[src/rtl/cache_mem_arbiter_pkg.sv]
// cache_arb_pkg: shared types and constants for the cache/memory arbiter.
//   arb_state_e     - arbiter FSM states
//   BLOCK_WORDS_DEF - default words per cache block (power of 2)
//   MEM_LATENCY     - memory read latency the burst timing assumes
//   BLK_OFF_W       - byte-offset bits covering one block
//   CNT_W           - burst counter width (counts 0..BLOCK_WORDS inclusive)
//   ARB_FILL_D/I    - encoding of the last-served-fill flop
package cache_arb_pkg;

  function automatic int cnt_w(input int bw);
    return $clog2(bw) + 1;
  endfunction

  localparam int BLOCK_WORDS_DEF = 8;
  localparam int MEM_LATENCY     = 4;
  localparam int BLK_OFF_W       = cnt_w(BLOCK_WORDS_DEF);
  localparam int CNT_W           = cnt_w(BLOCK_WORDS_DEF);

  localparam logic ARB_FILL_D = 1'b0;
  localparam logic ARB_FILL_I = 1'b1;

  typedef enum logic [1:0] {IDLE, WRITE, DFILL, IFILL} arb_state_e;

endpackage

[src/rtl/cache_mem_arbiter_if.sv]
// cache_mem_arbiter_if: cache-side requests and memory-side bus of the arbiter.
//   slave  - arbiter view (takes requests, drives grants and memory strobes)
//   master - environment view (caches and memory model)
interface cache_mem_arbiter_if #(
  parameter int ADDR_W = 16,
  parameter int DATA_W = 16
);
  logic              i_fill_req;
  logic [ADDR_W-1:0] i_fill_addr;
  logic              i_fill_grant;
  logic              i_data_valid;
  logic              i_fill_done;

  logic              d_fill_req;
  logic [ADDR_W-1:0] d_fill_addr;
  logic              d_fill_grant;
  logic              d_data_valid;
  logic              d_fill_done;

  logic              d_wr_req;
  logic [ADDR_W-1:0] d_wr_addr;
  logic [DATA_W-1:0] d_wr_data;
  logic              d_wr_ack;

  logic              mem_enable;
  logic              mem_wr;
  logic [ADDR_W-1:0] mem_addr;
  logic [DATA_W-1:0] mem_wdata;
  logic              mem_data_valid;

  modport slave (
    input  i_fill_req, i_fill_addr, d_fill_req, d_fill_addr,
           d_wr_req, d_wr_addr, d_wr_data, mem_data_valid,
    output i_fill_grant, i_data_valid, i_fill_done,
           d_fill_grant, d_data_valid, d_fill_done, d_wr_ack,
           mem_enable, mem_wr, mem_addr, mem_wdata
  );

  modport master (
    output i_fill_req, i_fill_addr, d_fill_req, d_fill_addr,
           d_wr_req, d_wr_addr, d_wr_data, mem_data_valid,
    input  i_fill_grant, i_data_valid, i_fill_done,
           d_fill_grant, d_data_valid, d_fill_done, d_wr_ack,
           mem_enable, mem_wr, mem_addr, mem_wdata
  );
endinterface

[src/rtl/cache_mem_arbiter_burst_counter.sv]
// arb_burst_counter: issue and return word counters for one block burst.
//   clr      - synchronous clear of both counters (held while idle)
//   iss_inc  - one read issued this cycle
//   ret_inc  - one read word returned this cycle
//   iss_idx  - word index of the next read to issue
//   iss_done - all BLOCK_WORDS reads issued
//   ret_last - the next returned word is the last of the block
// Counters saturate at BLOCK_WORDS; they never wrap.
module arb_burst_counter #(
  parameter int BLOCK_WORDS = 8,
  parameter int CW          = 4
) (
  input  logic          clk,
  input  logic          rst_n,
  input  logic          clr,
  input  logic          iss_inc,
  input  logic          ret_inc,
  output logic [CW-2:0] iss_idx,
  output logic          iss_done,
  output logic          ret_last
);
  localparam logic [CW-1:0] FULL = CW'(BLOCK_WORDS);
  localparam logic [CW-1:0] LAST = CW'(BLOCK_WORDS - 1);

  logic [CW-1:0] iss_cnt, ret_cnt;

  always_ff @(posedge clk or negedge rst_n) begin
    if (!rst_n) begin
      iss_cnt <= '0;
      ret_cnt <= '0;
    end else if (clr) begin
      iss_cnt <= '0;
      ret_cnt <= '0;
    end else begin
      if (iss_inc && iss_cnt != FULL) iss_cnt <= iss_cnt + CW'(1);
      if (ret_inc && ret_cnt != FULL) ret_cnt <= ret_cnt + CW'(1);
    end
  end

  assign iss_idx  = iss_cnt[CW-2:0];
  assign iss_done = (iss_cnt == FULL);
  assign ret_last = (ret_cnt == LAST);
endmodule

[src/rtl/cache_mem_arbiter.sv]
// cache_mem_arbiter: shares one multi-cycle memory between I-cache fills,
// D-cache fills and D-cache write-through stores.
//   clk, rst_n - clock and asynchronous active-low reset
//   bus        - cache_mem_arbiter_if.slave: fill/store requests, grants,
//                per-cache data_valid/done, memory strobe/address/data
// A fill owns memory for a whole block: BLOCK_WORDS back-to-back reads,
// then waits for every word to return before releasing. Arbitration happens
// only in the single IDLE cycle between accesses; stores have top priority.
// Optional feature macro ARB_ROUND_ROBIN_EN: alternate D/I fills when both
// are requested together (default build: D fill always beats I fill).
module cache_mem_arbiter
  import cache_arb_pkg::*;
#(
  parameter int ADDR_W      = 16,
  parameter int DATA_W      = 16,
  parameter int BLOCK_WORDS = BLOCK_WORDS_DEF
) (
  input logic                clk,
  input logic                rst_n,
  cache_mem_arbiter_if.slave bus
);
  localparam int CW    = cnt_w(BLOCK_WORDS);
  localparam int OFF_W = CW;  // word-index bits plus the byte bit

  arb_state_e state_q, state_d;
  logic [ADDR_W-OFF_W-1:0] base_q;
  logic                    pick_d, fill_start;
  logic                    cnt_clr, iss_inc, ret_inc, iss_done, ret_last;
  logic [CW-2:0]           iss_idx;

  // Block offset bits of the miss addresses are replaced by the burst index.
  logic unused_lo;
  assign unused_lo = ^{bus.i_fill_addr[OFF_W-1:0], bus.d_fill_addr[OFF_W-1:0]};

  arb_burst_counter #(.BLOCK_WORDS(BLOCK_WORDS), .CW(CW)) u_cnt (
    .clk      (clk),
    .rst_n    (rst_n),
    .clr      (cnt_clr),
    .iss_inc  (iss_inc),
    .ret_inc  (ret_inc),
    .iss_idx  (iss_idx),
    .iss_done (iss_done),
    .ret_last (ret_last)
  );

`ifdef ARB_ROUND_ROBIN_EN
  logic last_fill_q;
  // On a tie, serve whichever fill type did not go last.
  assign pick_d = bus.d_fill_req && (!bus.i_fill_req || last_fill_q == ARB_FILL_I);
  always_ff @(posedge clk or negedge rst_n) begin
    if (!rst_n)          last_fill_q <= ARB_FILL_I;
    else if (fill_start) last_fill_q <= pick_d ? ARB_FILL_D : ARB_FILL_I;
  end
`else
  assign pick_d = bus.d_fill_req;
`endif

  always_ff @(posedge clk or negedge rst_n) begin
    if (!rst_n) begin
      state_q <= IDLE;
      base_q  <= '0;
    end else begin
      state_q <= state_d;
      if (fill_start)
        base_q <= pick_d ? bus.d_fill_addr[ADDR_W-1:OFF_W] : bus.i_fill_addr[ADDR_W-1:OFF_W];
    end
  end

  always_comb begin
    state_d          = state_q;
    fill_start       = 1'b0;
    cnt_clr          = 1'b0;
    iss_inc          = 1'b0;
    ret_inc          = 1'b0;
    bus.i_fill_grant = 1'b0;
    bus.i_data_valid = 1'b0;
    bus.i_fill_done  = 1'b0;
    bus.d_fill_grant = 1'b0;
    bus.d_data_valid = 1'b0;
    bus.d_fill_done  = 1'b0;
    bus.d_wr_ack     = 1'b0;
    bus.mem_enable   = 1'b0;
    bus.mem_wr       = 1'b0;
    bus.mem_addr     = '0;
    bus.mem_wdata    = {DATA_W{1'b0}};
    case (state_q)
      IDLE: begin
        cnt_clr = 1'b1;
        if (bus.d_wr_req) begin
          state_d = WRITE;
        end else if (bus.d_fill_req || bus.i_fill_req) begin
          fill_start = 1'b1;
          state_d    = pick_d ? DFILL : IFILL;
        end
      end
      WRITE: begin
        bus.mem_enable = 1'b1;
        bus.mem_wr     = 1'b1;
        bus.mem_addr   = bus.d_wr_addr;
        bus.mem_wdata  = bus.d_wr_data;
        bus.d_wr_ack   = 1'b1;
        state_d        = IDLE;
      end
      DFILL, IFILL: begin
        if (state_q == DFILL) bus.d_fill_grant = 1'b1;
        else                  bus.i_fill_grant = 1'b1;
        // Issue phase overlaps the start of the return phase.
        if (!iss_done) begin
          bus.mem_enable = 1'b1;
          bus.mem_addr   = {base_q, iss_idx, 1'b0};
          iss_inc        = 1'b1;
        end
        ret_inc = bus.mem_data_valid;
        if (state_q == DFILL) bus.d_data_valid = bus.mem_data_valid;
        else                  bus.i_data_valid = bus.mem_data_valid;
        if (bus.mem_data_valid && ret_last) begin
          if (state_q == DFILL) bus.d_fill_done = 1'b1;
          else                  bus.i_fill_done = 1'b1;
          state_d = IDLE;
        end
      end
      default: state_d = IDLE;
    endcase
  end
endmodule
[src/flat_wrapper.sv]
// flat-port wrapper written by rule: the top's interface ports become plain ports
module cache_mem_arbiter_flat import cache_arb_pkg::*;
#(
  parameter int ADDR_W      = 16,
  parameter int DATA_W      = 16,
  parameter int BLOCK_WORDS = BLOCK_WORDS_DEF
)
  (clk, rst_n, bus_i_fill_req, bus_i_fill_addr, bus_d_fill_req, bus_d_fill_addr, bus_d_wr_req, bus_d_wr_addr, bus_d_wr_data, bus_mem_data_valid, bus_i_fill_grant, bus_i_data_valid, bus_i_fill_done, bus_d_fill_grant, bus_d_data_valid, bus_d_fill_done, bus_d_wr_ack, bus_mem_enable, bus_mem_wr, bus_mem_addr, bus_mem_wdata);
  cache_mem_arbiter_if #(.ADDR_W(ADDR_W), .DATA_W(DATA_W)) bus_i ();
  input logic clk;
  input logic rst_n;
  input wire logic [$bits(bus_i.i_fill_req)-1:0] bus_i_fill_req;
  input wire logic [$bits(bus_i.i_fill_addr)-1:0] bus_i_fill_addr;
  input wire logic [$bits(bus_i.d_fill_req)-1:0] bus_d_fill_req;
  input wire logic [$bits(bus_i.d_fill_addr)-1:0] bus_d_fill_addr;
  input wire logic [$bits(bus_i.d_wr_req)-1:0] bus_d_wr_req;
  input wire logic [$bits(bus_i.d_wr_addr)-1:0] bus_d_wr_addr;
  input wire logic [$bits(bus_i.d_wr_data)-1:0] bus_d_wr_data;
  input wire logic [$bits(bus_i.mem_data_valid)-1:0] bus_mem_data_valid;
  output wire logic [$bits(bus_i.i_fill_grant)-1:0] bus_i_fill_grant;
  output wire logic [$bits(bus_i.i_data_valid)-1:0] bus_i_data_valid;
  output wire logic [$bits(bus_i.i_fill_done)-1:0] bus_i_fill_done;
  output wire logic [$bits(bus_i.d_fill_grant)-1:0] bus_d_fill_grant;
  output wire logic [$bits(bus_i.d_data_valid)-1:0] bus_d_data_valid;
  output wire logic [$bits(bus_i.d_fill_done)-1:0] bus_d_fill_done;
  output wire logic [$bits(bus_i.d_wr_ack)-1:0] bus_d_wr_ack;
  output wire logic [$bits(bus_i.mem_enable)-1:0] bus_mem_enable;
  output wire logic [$bits(bus_i.mem_wr)-1:0] bus_mem_wr;
  output wire logic [$bits(bus_i.mem_addr)-1:0] bus_mem_addr;
  output wire logic [$bits(bus_i.mem_wdata)-1:0] bus_mem_wdata;
  assign bus_i.i_fill_req = bus_i_fill_req;
  assign bus_i.i_fill_addr = bus_i_fill_addr;
  assign bus_i.d_fill_req = bus_d_fill_req;
  assign bus_i.d_fill_addr = bus_d_fill_addr;
  assign bus_i.d_wr_req = bus_d_wr_req;
  assign bus_i.d_wr_addr = bus_d_wr_addr;
  assign bus_i.d_wr_data = bus_d_wr_data;
  assign bus_i.mem_data_valid = bus_mem_data_valid;
  assign bus_i_fill_grant = bus_i.i_fill_grant;
  assign bus_i_data_valid = bus_i.i_data_valid;
  assign bus_i_fill_done = bus_i.i_fill_done;
  assign bus_d_fill_grant = bus_i.d_fill_grant;
  assign bus_d_data_valid = bus_i.d_data_valid;
  assign bus_d_fill_done = bus_i.d_fill_done;
  assign bus_d_wr_ack = bus_i.d_wr_ack;
  assign bus_mem_enable = bus_i.mem_enable;
  assign bus_mem_wr = bus_i.mem_wr;
  assign bus_mem_addr = bus_i.mem_addr;
  assign bus_mem_wdata = bus_i.mem_wdata;
  cache_mem_arbiter #(.ADDR_W(ADDR_W), .DATA_W(DATA_W), .BLOCK_WORDS(BLOCK_WORDS)) u_core (.clk(clk), .rst_n(rst_n), .bus(bus_i));
endmodule
[config.mk]
export PLATFORM = ihp-sg13g2
export DESIGN_NAME = cache_mem_arbiter_flat
export DESIGN_NICKNAME = d
export VERILOG_FILES = /design/src/rtl/cache_mem_arbiter_pkg.sv /design/src/rtl/cache_mem_arbiter_if.sv /design/src/rtl/cache_mem_arbiter_burst_counter.sv /design/src/rtl/cache_mem_arbiter.sv /design/src/flat_wrapper.sv
export SDC_FILE = /design/constraint.sdc
export NUM_CORES = 1
export LEC_CHECK = 0
export BUFFER_PORTS_ARGS = -buffer_cell sg13g2_buf_2
export CAP_MARGIN = 10
export CORE_MARGIN = 18
export CORE_UTILIZATION = 47
export DETAILED_ROUTE_END_ITERATION = 6
export GPL_ROUTABILITY_DRIVEN = 0
export MAX_ROUTING_LAYER = Metal4
export PLACE_DENSITY = 0.91
export SETUP_SLACK_MARGIN = 0.4
export SLEW_MARGIN = 20
export SYNTH_ARGS = -nofsm -noshare
export SYNTH_HDL_FRONTEND = slang
export SYNTH_SLANG_ARGS = --single-unit
export TNS_END_PERCENT = 5
[constraint.sdc]
create_clock -name clk -period 1.9 [get_ports clk]
set_input_delay 0.285 -clock clk [delete_from_list [all_inputs] [get_ports clk]]
set_output_delay 0.285 -clock clk [all_outputs]
set_load 0.005 [all_outputs]
# Word level (Yosys, flattened, before mapping)
# Index checks and enable logic that the tools add are counted.
# totals
register_bits,22
latch_bits,0
ram_bits,0
rom_bits,0
inputBits,70
word_cells,58
memories,0
# op_classes
addsub,2
multipliers,0
div,0
order_cmp,0
eq_ne,9
shift,0
muxes,34
bitwise,0
n_reduce_logical,9
# op_table
operator,count
$mux W16,2
$pmux W16 S2,1
$mux W1,21
$mux W4,4
$mux W12,1
$add A4 B1 Y4 const B,2
$ne A4 B4 Y1 const B,2
$mux W2,3
$pmux W2 S3,1
$eq A2 B2 Y1 const B,2
$eq A4 B3 Y1 const B,1
$eq A4 B4 Y1 const B,1
$reduce_bool A2 Y1,2
$logic_and A1 B1 Y1,3
$ne A3 B2 Y1 const B,1
$eq A2 B1 Y1 const B,1
$logic_not A2 Y1,1
$ne A2 B1 Y1 const B,1
$pmux W1 S2,1
$reduce_and A2 Y1,1
$reduce_or A2 Y1,1
$logic_or A1 B1 Y1,1

# Logic depth before layout (Yosys ltp)
# Gate-level depths: netlist of the first run.
# logic_depth
depth_word,6
depth_mapped,6
depth_no_buf,3

# Modules after synthesis
# Synthesis of the first run repeated with hierarchy kept, for this count alone.
# unflattened
hier_cells,154
area_unflattened_um2,2492.4
# modules_own_cells
module,instances,cells_per_inst,area_per_inst_um2
cache_mem_arbiter,1,114,1783.0
arb_burst_counter,1,40,709.4

# Worst setup path after synthesis of the first run
# OpenSTA, ideal clock, no wires.
# synth_timing
path_type,flip-flop to output port
startpoint,reg u_core.u_cnt.iss_cnt[0]
endpoint,out bus_mem_addr[10]
arrival_ns,0.750
slack_ns,0.865
path_stages_with_launch,5
path_buffers,1
path_cell_list,dfrbpq_1 -> or2_1 -> o21ai_1 -> buf_2 -> o21ai_1
# synth_between
elab_chain_cells,3
# synth_rtl
element,line_no,text
start: declaration,cache_mem_arbiter_burst_counter.sv:25,"logic [CW-1:0] iss_cnt, ret_cnt;"
start signal: assignment,cache_mem_arbiter_burst_counter.sv:35,if (iss_inc && iss_cnt != FULL) iss_cnt <= iss_cnt + CW'(1);
$eq A4 B4 Y1,cache_mem_arbiter_burst_counter.sv:41,assign iss_done = (iss_cnt == FULL);
$mux W16,cache_mem_arbiter.sv:108,if (!iss_done) begin
$pmux W16 S2,cache_mem_arbiter.sv:86,case (state_q)
end: declaration,flat_wrapper.sv:29,output wire logic [$bits(bus_i.mem_addr)-1:0] bus_mem_addr;
# No other way between the ends.

# Worst setup path in the final report of the first run
# layout_timing
startpoint,reg u_core.state_q[0]
endpoint,out bus_mem_addr[13]
# layout_between
elab_chain_cells,3
word_cells_on_any_way,5
classes_between,3 x eq/ne; 1 x mux; 1 x reduce/logical
# layout_rtl
element,line_no,text
start: declaration,cache_mem_arbiter.sv:25,"arb_state_e state_q, state_d;"
start signal: assignment,cache_mem_arbiter.sv:63,state_q <= state_d;
$eq A2 B2 Y1,cache_mem_arbiter.sv:86,
$reduce_or A2 Y1,cache_mem_arbiter.sv:86,
$pmux W16 S2 *,cache_mem_arbiter.sv:86,
# Mark *: on every way between the ends. The rest lies on a longest branch, timed or not.

==> results of run 1 <==
==> cell usage after synthesis <==
| cell type | instances | area share (%) |
|---|---|---|
| sg13g2_o21ai_1 | 18 | 6.2 |
| sg13g2_nor2_1 | 5 | 1.4 |
| sg13g2_nor3_2 | 1 | 0.62 |
| sg13g2_nand3_1 | 5 | 1.7 |
| sg13g2_mux2_2 | 3 | 2.3 |
| sg13g2_nand2_1 | 17 | 4.7 |
| sg13g2_buf_4 | 1 | 0.55 |
| sg13g2_buf_2 | 6 | 2.1 |
| sg13g2_buf_8 | 1 | 0.90 |
| sg13g2_nor2b_1 | 1 | 0.35 |
| sg13g2_buf_1 | 2 | 0.55 |
| sg13g2_nor3_1 | 4 | 1.4 |
| sg13g2_dfrbpq_1 | 22 | 41 |
| sg13g2_xor2_1 | 3 | 1.7 |
| sg13g2_mux2_1 | 23 | 16 |
| sg13g2_a21o_1 | 4 | 1.9 |
| sg13g2_and2_1 | 17 | 5.9 |
| sg13g2_nand2b_1 | 5 | 1.7 |
| sg13g2_inv_1 | 22 | 4.6 |
| sg13g2_nand2_2 | 1 | 0.41 |
| sg13g2_xnor2_1 | 1 | 0.55 |
| sg13g2_or3_1 | 1 | 0.48 |
| sg13g2_a22oi_1 | 4 | 1.7 |
| sg13g2_nor4_1 | 1 | 0.41 |
| sg13g2_a21oi_1 | 1 | 0.35 |
| sg13g2_or2_1 | 2 | 0.69 |
==> worst min-delay path: stages, from the launching register on <==
cell             delay [ps]
sg13g2_dfrbpq_1         200
sg13g2_nand3_1           40
sg13g2_o21ai_1           40
==> repair_timing <==
item	CTS	global route
hold buffers	0	0
endpoints found under the setup margin	18	21
setup buffers	0	4
resized for setup	1	3
==> worst paths after layout <==
check                                                    start                             endpoint  slack (ps)  depth (start not counted)
setup reg to reg                 u_core.state_q[1]$_DFFE_PN0P_        u_core.base_q[11]$_DFFE_PN0P_         560                          4
hold / removal             u_core.u_cnt.ret_cnt[3]$_DFFE_PN0P_  u_core.u_cnt.ret_cnt[3]$_DFFE_PN0P_         310                          2
hold reg to reg            u_core.u_cnt.ret_cnt[3]$_DFFE_PN0P_  u_core.u_cnt.ret_cnt[3]$_DFFE_PN0P_         310                          2
max in group asynchronous                                rst_n         u_core.base_q[3]$_DFFE_PN0P_        1270                          2
setup / recovery                 u_core.state_q[0]$_DFFE_PN0P_                     bus_mem_addr[13]         480                          6
min in group asynchronous                                rst_n         u_core.base_q[9]$_DFFE_PN0P_         340                          1
==> registers in the layout (all words and copies together) (netlist names) <==
| signal | cells |
|---|---|
| u_core.u_cnt.ret_cnt | 4 |
| u_core.base_q | 12 |
| u_core.u_cnt.iss_cnt | 4 |
| u_core.state_q | 2 |
==> per-layer routing <==
layer   wire, um  vias up  GRT usage, %  part of all wire (%)
Metal1         -      809             -                     -
Metal2      3560      619          18.9                    53
Metal3      3100       14          11.9                    46
Metal4       117        0             0                   1.7
Metal5         0        -             -                     0
==> kinds of logic (layout without fill, tap and decap cells) <==
family	Yosys count	in the layout	synth area share, %
buffers and inverters	32	149	8.64
xor gates and xnor gates	4	4	2.21
AOI/OAI and AO/OA	27	27	10.2
and+or+nand+nor	60	60	19.8
muxes	26	26	18.2
DFF	22	22	41.1
==> where the power goes <==
| part | total, mW | switching, mW | internal (mW) |
|---|---|---|---|
| combinational | 0.848 | 0.376 | 0.472 |
| clock | 0.196 | 0.0962 | 0.100 |
| sequential | 1.06 | 0.121 | 0.939 |
| total | 2.10 | 0.594 | 1.51 |
==> cell type report <==
type                       count  area, sq um  area share (%)
multi-input combinational    117         1320            36.1
clock buffer                   5         72.6            1.98
clock inverter                 2         10.9           0.297
sequential                    22         1080            29.4
timing repair buffer         120         1060            28.9
inverter                      22          120            3.27
==> results.toml, run 1 <==
[global_route]
grt_first_pass_wirelength_um = 10000
first_global_vias = 1531
largest_net_degree_at_the_start_of_global_routing = 9
globalRouteTotalUtil_pct = 10.4
grt_remaining_overflow = 0
grt_antenna_before_repair = 0

[pwr]
worst_case_vdd_ir_drop_uv = 8150
leakage_nw = 132
power.total_mw = 2.10
p_per_area_nw_per_um2 = 574

[synthesis]
synth_warnings = 1
synth.ff_latch_count = 22
ys_seq_area_share_pct = 41.1
syn_area_sq_um = 2630
yosysUniqueCellTypes = 26
synth_fp_nets = 241
synthCells = 171
syn_area_per_cell_sq_um = 15.4

[die]
design.die.area_sq_um = 12300
floorplan.initialDensity_pct = 49.1
std_cell_rows = 19
floorplan_die_height_um = 111
floorplan.io_pins = 111
width_of_the_die_um = 111
num_tap_cells = 0
coreArea_sq_um = 5340

[timing]
finalSetupTns_ps = 0
timing_worst_slew_pin_value_ps = 346
setup_slack_ps = 476
max_freq_mhz = 702
timing.final.crit_share_pct = 74.9
final_setup_violating_endpoints = 0
final_number_of_hold_violating_endpoints = 0
grt_setup_unrepaired = "yes"
finClkSkew_ps = 1.47
maxSlewViolCount = 0
post_layout_min_period_ps = 1420
fanout_violations = 0
fin_worst_hold_slack_ps = 314
max-slew-margin-rel_pct = 86.2

[route]
drt-wirelength-per-cell_um = 23.5
wirelength_um = 6780
detail_route.first_pass.iterations = 4
post-route-drc-count = 0
post_dr_vias_cell = 5.01
drt_iter0_markers = 101
vias = 1442
drt.antenna.violating_nets = 0

[setup_path]
crit_chain = "nor2b_2 > buf_1 > buf_1 > nand2_1 > o21ai_1 > buf_2"
critPathKind = "flop to primary output"
cp_common_cell = "sg13g2_buf_1"
startpoint_type = "flop"
critical_path.slowest_cell = "sg13g2_dfrbpq_1"
crit_family = "buffers and inverters"
worstPathMaxFanout = 7
cp_data_required_time_ps = 1620
timing.critical_path.to_type = "primary output"
cpPeakStageDelay_ps = 250
worst_ep_arrival_time_ps = 1140
worst-path-buf-inv = 3

[placement]
placed_cell_area_sq_um = 3550
io_buffers = 102
pre_cts_slack_ps = 515
dp_hpwl_um = 5670
numPlacedInstances = 277

[clock_tree]
cts_tree = "done"
number_of_sinks_driven_by_the_clock_tree = 22
htree_levels = 2
clk-insertion-delay-late_ps = 190
clock_tree.root_cell = "sg13g2_buf_4"
clock_transition_at_path_regs_ps = 40
cts-buffers-inserted = 5
ctsLongestPathBuffers = 2

[layout]
leading_cell_type_in_the_layout_fill_and_taps_excluded = "sg13g2_buf_2"
syn_to_final_growth_pct = 39.7
most-common-layout-cells = "105 x sg13g2_buf_2, 24 x sg13g2_inv_1, 23 x sg13g2_mux2_1"
layout-drive-gt1-share_pct = 40.3
finalNetCount = 358
final_design_area_no_fill_sq_um = 3670
filler_cell_count = 265
finish.utilization_pct = 68.6
antenna_cells_inserted = 0
final_cells = 288

[flow_run]
maxCapViolations = 0

[min_path]
hold_class = "flop to flop"

[outcome]
run_status = "finished clean"
No activity file was read; power rests on OpenSTA's default activity.
==> run 2, diff against run 1 <==
Settings changed: CORE_UTILIZATION 47 to 40, PLACE_DENSITY 0.91 to 0.82.
Clock period 1.9 ns to 1.2 ns, I/O delays scaled along.
==> run 2 against run 1 <==
First-iteration DRC count decreased by 17%. Combinational power increased by 95%. Via count increased by 3.5%. Design area rose by 9.3%. Register-to-register slack lost 370 ps.
==> results.toml, run 2 (synthesis gave the netlist of run 1 again) <==
[route]
drt-wirelength-per-cell_um = 23.5
vias = 1493
drt.antenna.violating_nets = 0
post_dr_vias_cell = 5.06
drt_iter0_markers = 84
post-route-drc-count = 0
detail_route.first_pass.iterations = 4
wirelength_um = 6940

[pwr]
p_per_area_nw_per_um2 = 906
worst_case_vdd_ir_drop_uv = 7810
power.total_mw = 3.63
leakage_nw = 182

[die]
std_cell_rows = 21
width_of_the_die_um = 117
design.die.area_sq_um = 13700
num_tap_cells = 0
floorplan.io_pins = 111
floorplan.initialDensity_pct = 41.0
floorplan_die_height_um = 117
coreArea_sq_um = 6400

[layout]
antenna_cells_inserted = 0
register_area_sq_um = 1090
leading_cell_type_in_the_layout_fill_and_taps_excluded = "sg13g2_buf_2"
layout-drive-gt1-share_pct = 47.5
filler_cell_count = 347
syn_to_final_growth_pct = 52.6
largest_registers = "u_core.base_q: 12 flops, u_core.u_cnt.iss_cnt: 4 flops, u_core.u_cnt.ret_cnt: 4 flops"
most-common-layout-cells = "103 x sg13g2_buf_2, 23 x sg13g2_inv_1, 23 x sg13g2_mux2_1"
multi_input_area_sq_um = 1350
finalNetCount = 364
largest_register_ffs = 12
registers.top_by_ff_count = "u_core.base_q"

[timing]
timing_worst_slew_pin_value_ps = 224
post_layout_min_period_ps = 1120
maxSlewViolCount = 0
final_number_of_hold_violating_endpoints = 0
max_freq_mhz = 892
timing.final.crit_share_pct = 93.5
final_setup_violating_endpoints = 0
fin_worst_hold_slack_ps = 214
max-slew-margin-rel_pct = 91.1
finalSetupTns_ps = 0
fanout_violations = 0
grt_setup_unrepaired = "yes"
finClkSkew_ps = 4.88

[global_route]
first_global_vias = 1504
largest_net_degree_at_the_start_of_global_routing = 9
metal3_layer_usage_reported_by_global_route_pct = 10.8
grt_busiest_layer = "Metal2"
grt_first_pass_wirelength_um = 10300
globalRouteTotalUtil_pct = 9.37
grt_remaining_overflow = 0
global_route.usage.metal4_pct = 0
grt_util_metal2_pct = 16.8
grt_antenna_before_repair = 0

[clock_tree]
clock_transition_at_path_regs_ps = 40
ctsLongestPathBuffers = 2
clk-insertion-delay-late_ps = 180
cts_tree = "done"
htree_levels = 2
cts-buffers-inserted = 5
clock_tree.root_cell = "sg13g2_buf_4"
number_of_sinks_driven_by_the_clock_tree = 22

[setup_path]
critPathKind = "flop to primary output"
worstPathMaxFanout = 8
cp_data_required_time_ps = 1020
crit_chain = "nor2b_2 > buf_2 > buf_8 > nand2_1 > o21ai_1 > buf_2"
worst_ep_arrival_time_ps = 940
cpPeakStageDelay_ps = 200
critical_path.slowest_cell = "sg13g2_dfrbpq_2"
cp_common_cell = "sg13g2_buf_2"
timing.critical_path.to_type = "primary output"
startpoint_type = "flop"
worst-path-buf-inv = 3
crit_family = "buffers and inverters"

[outcome]
run_status = "finished clean"

[placement]
io_buffers = 102
dp_hpwl_um = 5780

[flow_run]
maxCapViolations = 0

[min_path]
hold_class = "input pin to flop"
run 2: per-stage QoR:
stage | setup slack [ps] | area [sq um] | util (%) | instances
after CTS | 61.1 | 3760 | 58.7 | 295
after global routing | -27.9 | 4010 | 62.6 | 295
after global placement | 122 | 3610 | 56.5 | 284
after detailed placement | 98.3 | 3610 | 56.5 | 284
final | 78.4 | 4010 | 62.6 | 295
after floorplan | 244 | 2630 | - | 171
run 2: where the power goes:
group,internal [mW],switching [mW]
sequential,1.50,0.156
clock,0.168,0.151
combinational,0.960,0.693
total,2.63,1.00
run 2: path summary, 6_finish.rpt:
check / startpoint / endpoint / slack [ps] / cells after the start
setup / recovery: u_core.state_q[0]$_DFFE_PN0P_ / bus_mem_addr[9] / 80 / 6
hold / removal: bus_mem_data_valid / u_core.u_cnt.ret_cnt[3]$_DFFE_PN0P_ / 210 / 3
setup reg to reg: u_core.state_q[0]$_DFFE_PN0P_ / u_core.base_q[7]$_DFFE_PN0P_ / 190 / 5
hold reg to reg: u_core.u_cnt.ret_cnt[3]$_DFFE_PN0P_ / u_core.u_cnt.ret_cnt[3]$_DFFE_PN0P_ / 300 / 2
max in group asynchronous: rst_n / u_core.base_q[5]$_DFFE_PN0P_ / 690 / 2
min in group asynchronous: rst_n / u_core.u_cnt.ret_cnt[0]$_DFFE_PN0P_ / 240 / 1
run 2: worst register-to-register path: stages (launching register included):
cell             delay [ps]
sg13g2_dfrbpq_2         200
sg13g2_buf_8             80
sg13g2_or2_1            120
sg13g2_nor3_2           190
sg13g2_buf_8            140
sg13g2_mux2_2           170
run 2: cell type report:
cell class | count | share of cell area (%)
Sequential cell | 22 | 27.1
Inverter | 22 | 3.31
Multi-Input combinational cell | 117 | 33.8
Clock inverter | 2 | 0.272
Timing Repair Buffer | 126 | 33.5
Clock buffer | 6 | 1.99
run 2: what timing repair did:
| action | in CTS | in global routing |
|---|---|---|
| setup endpoints to repair | 58 | 62 |
| pin swaps | 1 | 26 |
| resized for setup | 10 | 38 |
| setup buffers | 3 | 0 |
| hold buffers | 0 | 0 |
run 2: metal layers:
layer	routed length, um	share of wire [%]	vias up
Metal1	-	-	824
Metal2	3650	53	641
Metal3	3200	46	28
Metal4	84	1.2	0
Metal5	0	0	-
==> run 3, diff against run 2 <==
Settings changed: ABC_CLOCK_PERIOD_IN_PS set to 1200, RECOVER_POWER set to 50.
==> run 3 against run 2 <==
Sequential share of layout area about the same. Largest cell class unchanged. Sequential cell count unchanged. Final cell count stayed put. Largest power group unchanged. Worst hold slack got worse by 1.0 ps. Global-route usage is the same. First-iteration DRC count fell by 11%.
==> results.toml, run 3 (synthesis gave the netlist of run 1 again) <==
[clock_tree]
cts_tree = "done"
ctsLongestPathBuffers = 2
clk-insertion-delay-late_ps = 180
holdBufCountCts = 0
htree_levels = 2
clock_transition_at_path_regs_ps = 40
clock_tree.root_cell = "sg13g2_buf_4"
cts-buffers-inserted = 5
number_of_sinks_driven_by_the_clock_tree = 22

[flow_run]
maxCapViolations = 0

[layout]
filler_cell_count = 346
final_design_area_no_fill_sq_um = 4000
multi_input_area_sq_um = 1350
finalNetCount = 364
leading_cell_type_in_the_layout_fill_and_taps_excluded = "sg13g2_buf_2"
register_area_sq_um = 1090
syn_to_final_growth_pct = 52.5
registers.top_by_ff_count = "u_core.base_q"
largest_register_ffs = 12
layout-drive-gt1-share_pct = 46.8
most-common-layout-cells = "101 x sg13g2_buf_2, 23 x sg13g2_inv_1, 23 x sg13g2_mux2_1"
finish.utilization_pct = 62.5
antenna_cells_inserted = 0
largest_registers = "u_core.base_q: 12 flops, u_core.u_cnt.iss_cnt: 4 flops, u_core.u_cnt.ret_cnt: 4 flops"

[placement]
io_buffers = 102
pre_cts_slack_ps = 98.3
placed_cell_area_sq_um = 3610
dp_hpwl_um = 5780

[timing]
finClkSkew_ps = 5.80
timing.final.crit_share_pct = 93.9
final_number_of_hold_violating_endpoints = 0
max-slew-margin-rel_pct = 91.1
max_freq_mhz = 887
fanout_violations = 0
grt_setup_unrepaired = "yes"
maxSlewViolCount = 0
setup_slack_ps = 72.9
post_layout_min_period_ps = 1130
timing_worst_slew_pin_value_ps = 224
final_setup_violating_endpoints = 0

[global_route]
grt_antenna_before_repair = 0
globalRouteTotalUtil_pct = 9.37
grt_remaining_overflow = 0
largest_net_degree_at_the_start_of_global_routing = 9
first_global_vias = 1504
grt_first_pass_wirelength_um = 10300

[setup_path]
critical_path.slowest_cell = "sg13g2_dfrbpq_2"
crit_chain = "nor2b_2 > buf_2 > buf_8 > nand2_1 > o21ai_1 > buf_2"
cpPeakStageDelay_ps = 210
worst_r2r_path_depth = 5
timing.critical_path.to_type = "primary output"
cp_data_required_time_ps = 1020
startpoint_type = "flop"
cp_common_cell = "sg13g2_buf_2"
critPathKind = "flop to primary output"
crit_family = "buffers and inverters"
worst-path-buf-inv = 3
worstPathMaxFanout = 8
worst_ep_arrival_time_ps = 950
crit_cells = 6

[die]
floorplan.initialDensity_pct = 41.0
coreArea_sq_um = 6400
floorplan_die_height_um = 117
num_tap_cells = 0
design.die.area_sq_um = 13700
floorplan.io_pins = 111
std_cell_rows = 21
width_of_the_die_um = 117

[route]
detail_route.first_pass.iterations = 4
drt-wirelength-per-cell_um = 23.5
post-route-drc-count = 0
metal4RoutedLength_um = 94
wl_metal3_um = 3210
wirelength_um = 6930
post_dr_vias_cell = 5.02
drt_iter0_markers = 75
vias = 1481
drt.antenna.violating_nets = 0
wl_on_metal2_um = 3630

[min_path]
worstHoldPathCells = 3
hold_class = "input pin to flop"

[pwr]
leakage_nw = 182
p_per_area_nw_per_um2 = 906
power.total_mw = 3.63
worst_case_vdd_ir_drop_uv = 7810

[outcome]
run_status = "finished clean"
==> run 3: cell types whose count changed in the layout (fill, tap and decap cells not counted) <==
cell	change
sg13g2_buf_1	+2
sg13g2_buf_2	-2
==> run 3: layout make-up <==
class,count,share of cell area (%)
repair buffers,126,33.5
multi-input cells,117,33.8
clock inverters,2,0.272
inverters,22,3.31
flip-flops and latches,22,27.2
clock buffers,6,1.99
==> run 3: final timing paths <==
check,to,slack [ps],startpoint
max,bus_mem_addr[9],70,u_core.state_q[0]$_DFFE_PN0P_
min,u_core.u_cnt.ret_cnt[3]$_DFFE_PN0P_,210,bus_mem_data_valid
max reg2reg,u_core.base_q[7]$_DFFE_PN0P_,190,u_core.state_q[0]$_DFFE_PN0P_
min reg2reg,u_core.u_cnt.ret_cnt[3]$_DFFE_PN0P_,300,u_core.u_cnt.ret_cnt[3]$_DFFE_PN0P_
max in group asynchronous,u_core.base_q[5]$_DFFE_PN0P_,610,rst_n
min in group asynchronous,u_core.u_cnt.ret_cnt[0]$_DFFE_PN0P_,330,rst_n
==> run 3: through the flow <==
step / instances / setup TNS (ps) / hold WS, ps
floorplan: 171 / 0 / 275
global placement: 284 / 0 / 289
detailed placement: 284 / 0 / 292
CTS: 295 / 0 / 197
global route: 295 / -242 / 216
finish: 295 / 0 / 213
==> run 3: repair_timing <==
action,4_1_cts,5_1_grt
gates resized for setup,10,38
pin swaps,1,26
endpoints found under the hold margin,0,0
endpoints found under the setup margin,58,62
setup buffers,3,0
==> run 3: per-layer routing <==
layer	vias to the layer above	share of wire [%]	GRT usage [%]
Metal2	641	52	16.8
Metal1	822	-	-
Metal4	0	1.4	0
Metal5	-	0	-
Metal3	18	46	10.8
==> run 3: worst min-delay path, cell delays in order <==
cell and delay (ps):
sg13g2_buf_2 80, sg13g2_nand3_1 60, sg13g2_o21ai_1 50
==> run 3: power by group <==
group / switching (mW) / internal (mW) / total (mW)
registers: 0.156 / 1.50 / 1.66
logic: 0.693 / 0.957 / 1.65
clock network: 0.153 / 0.168 / 0.321
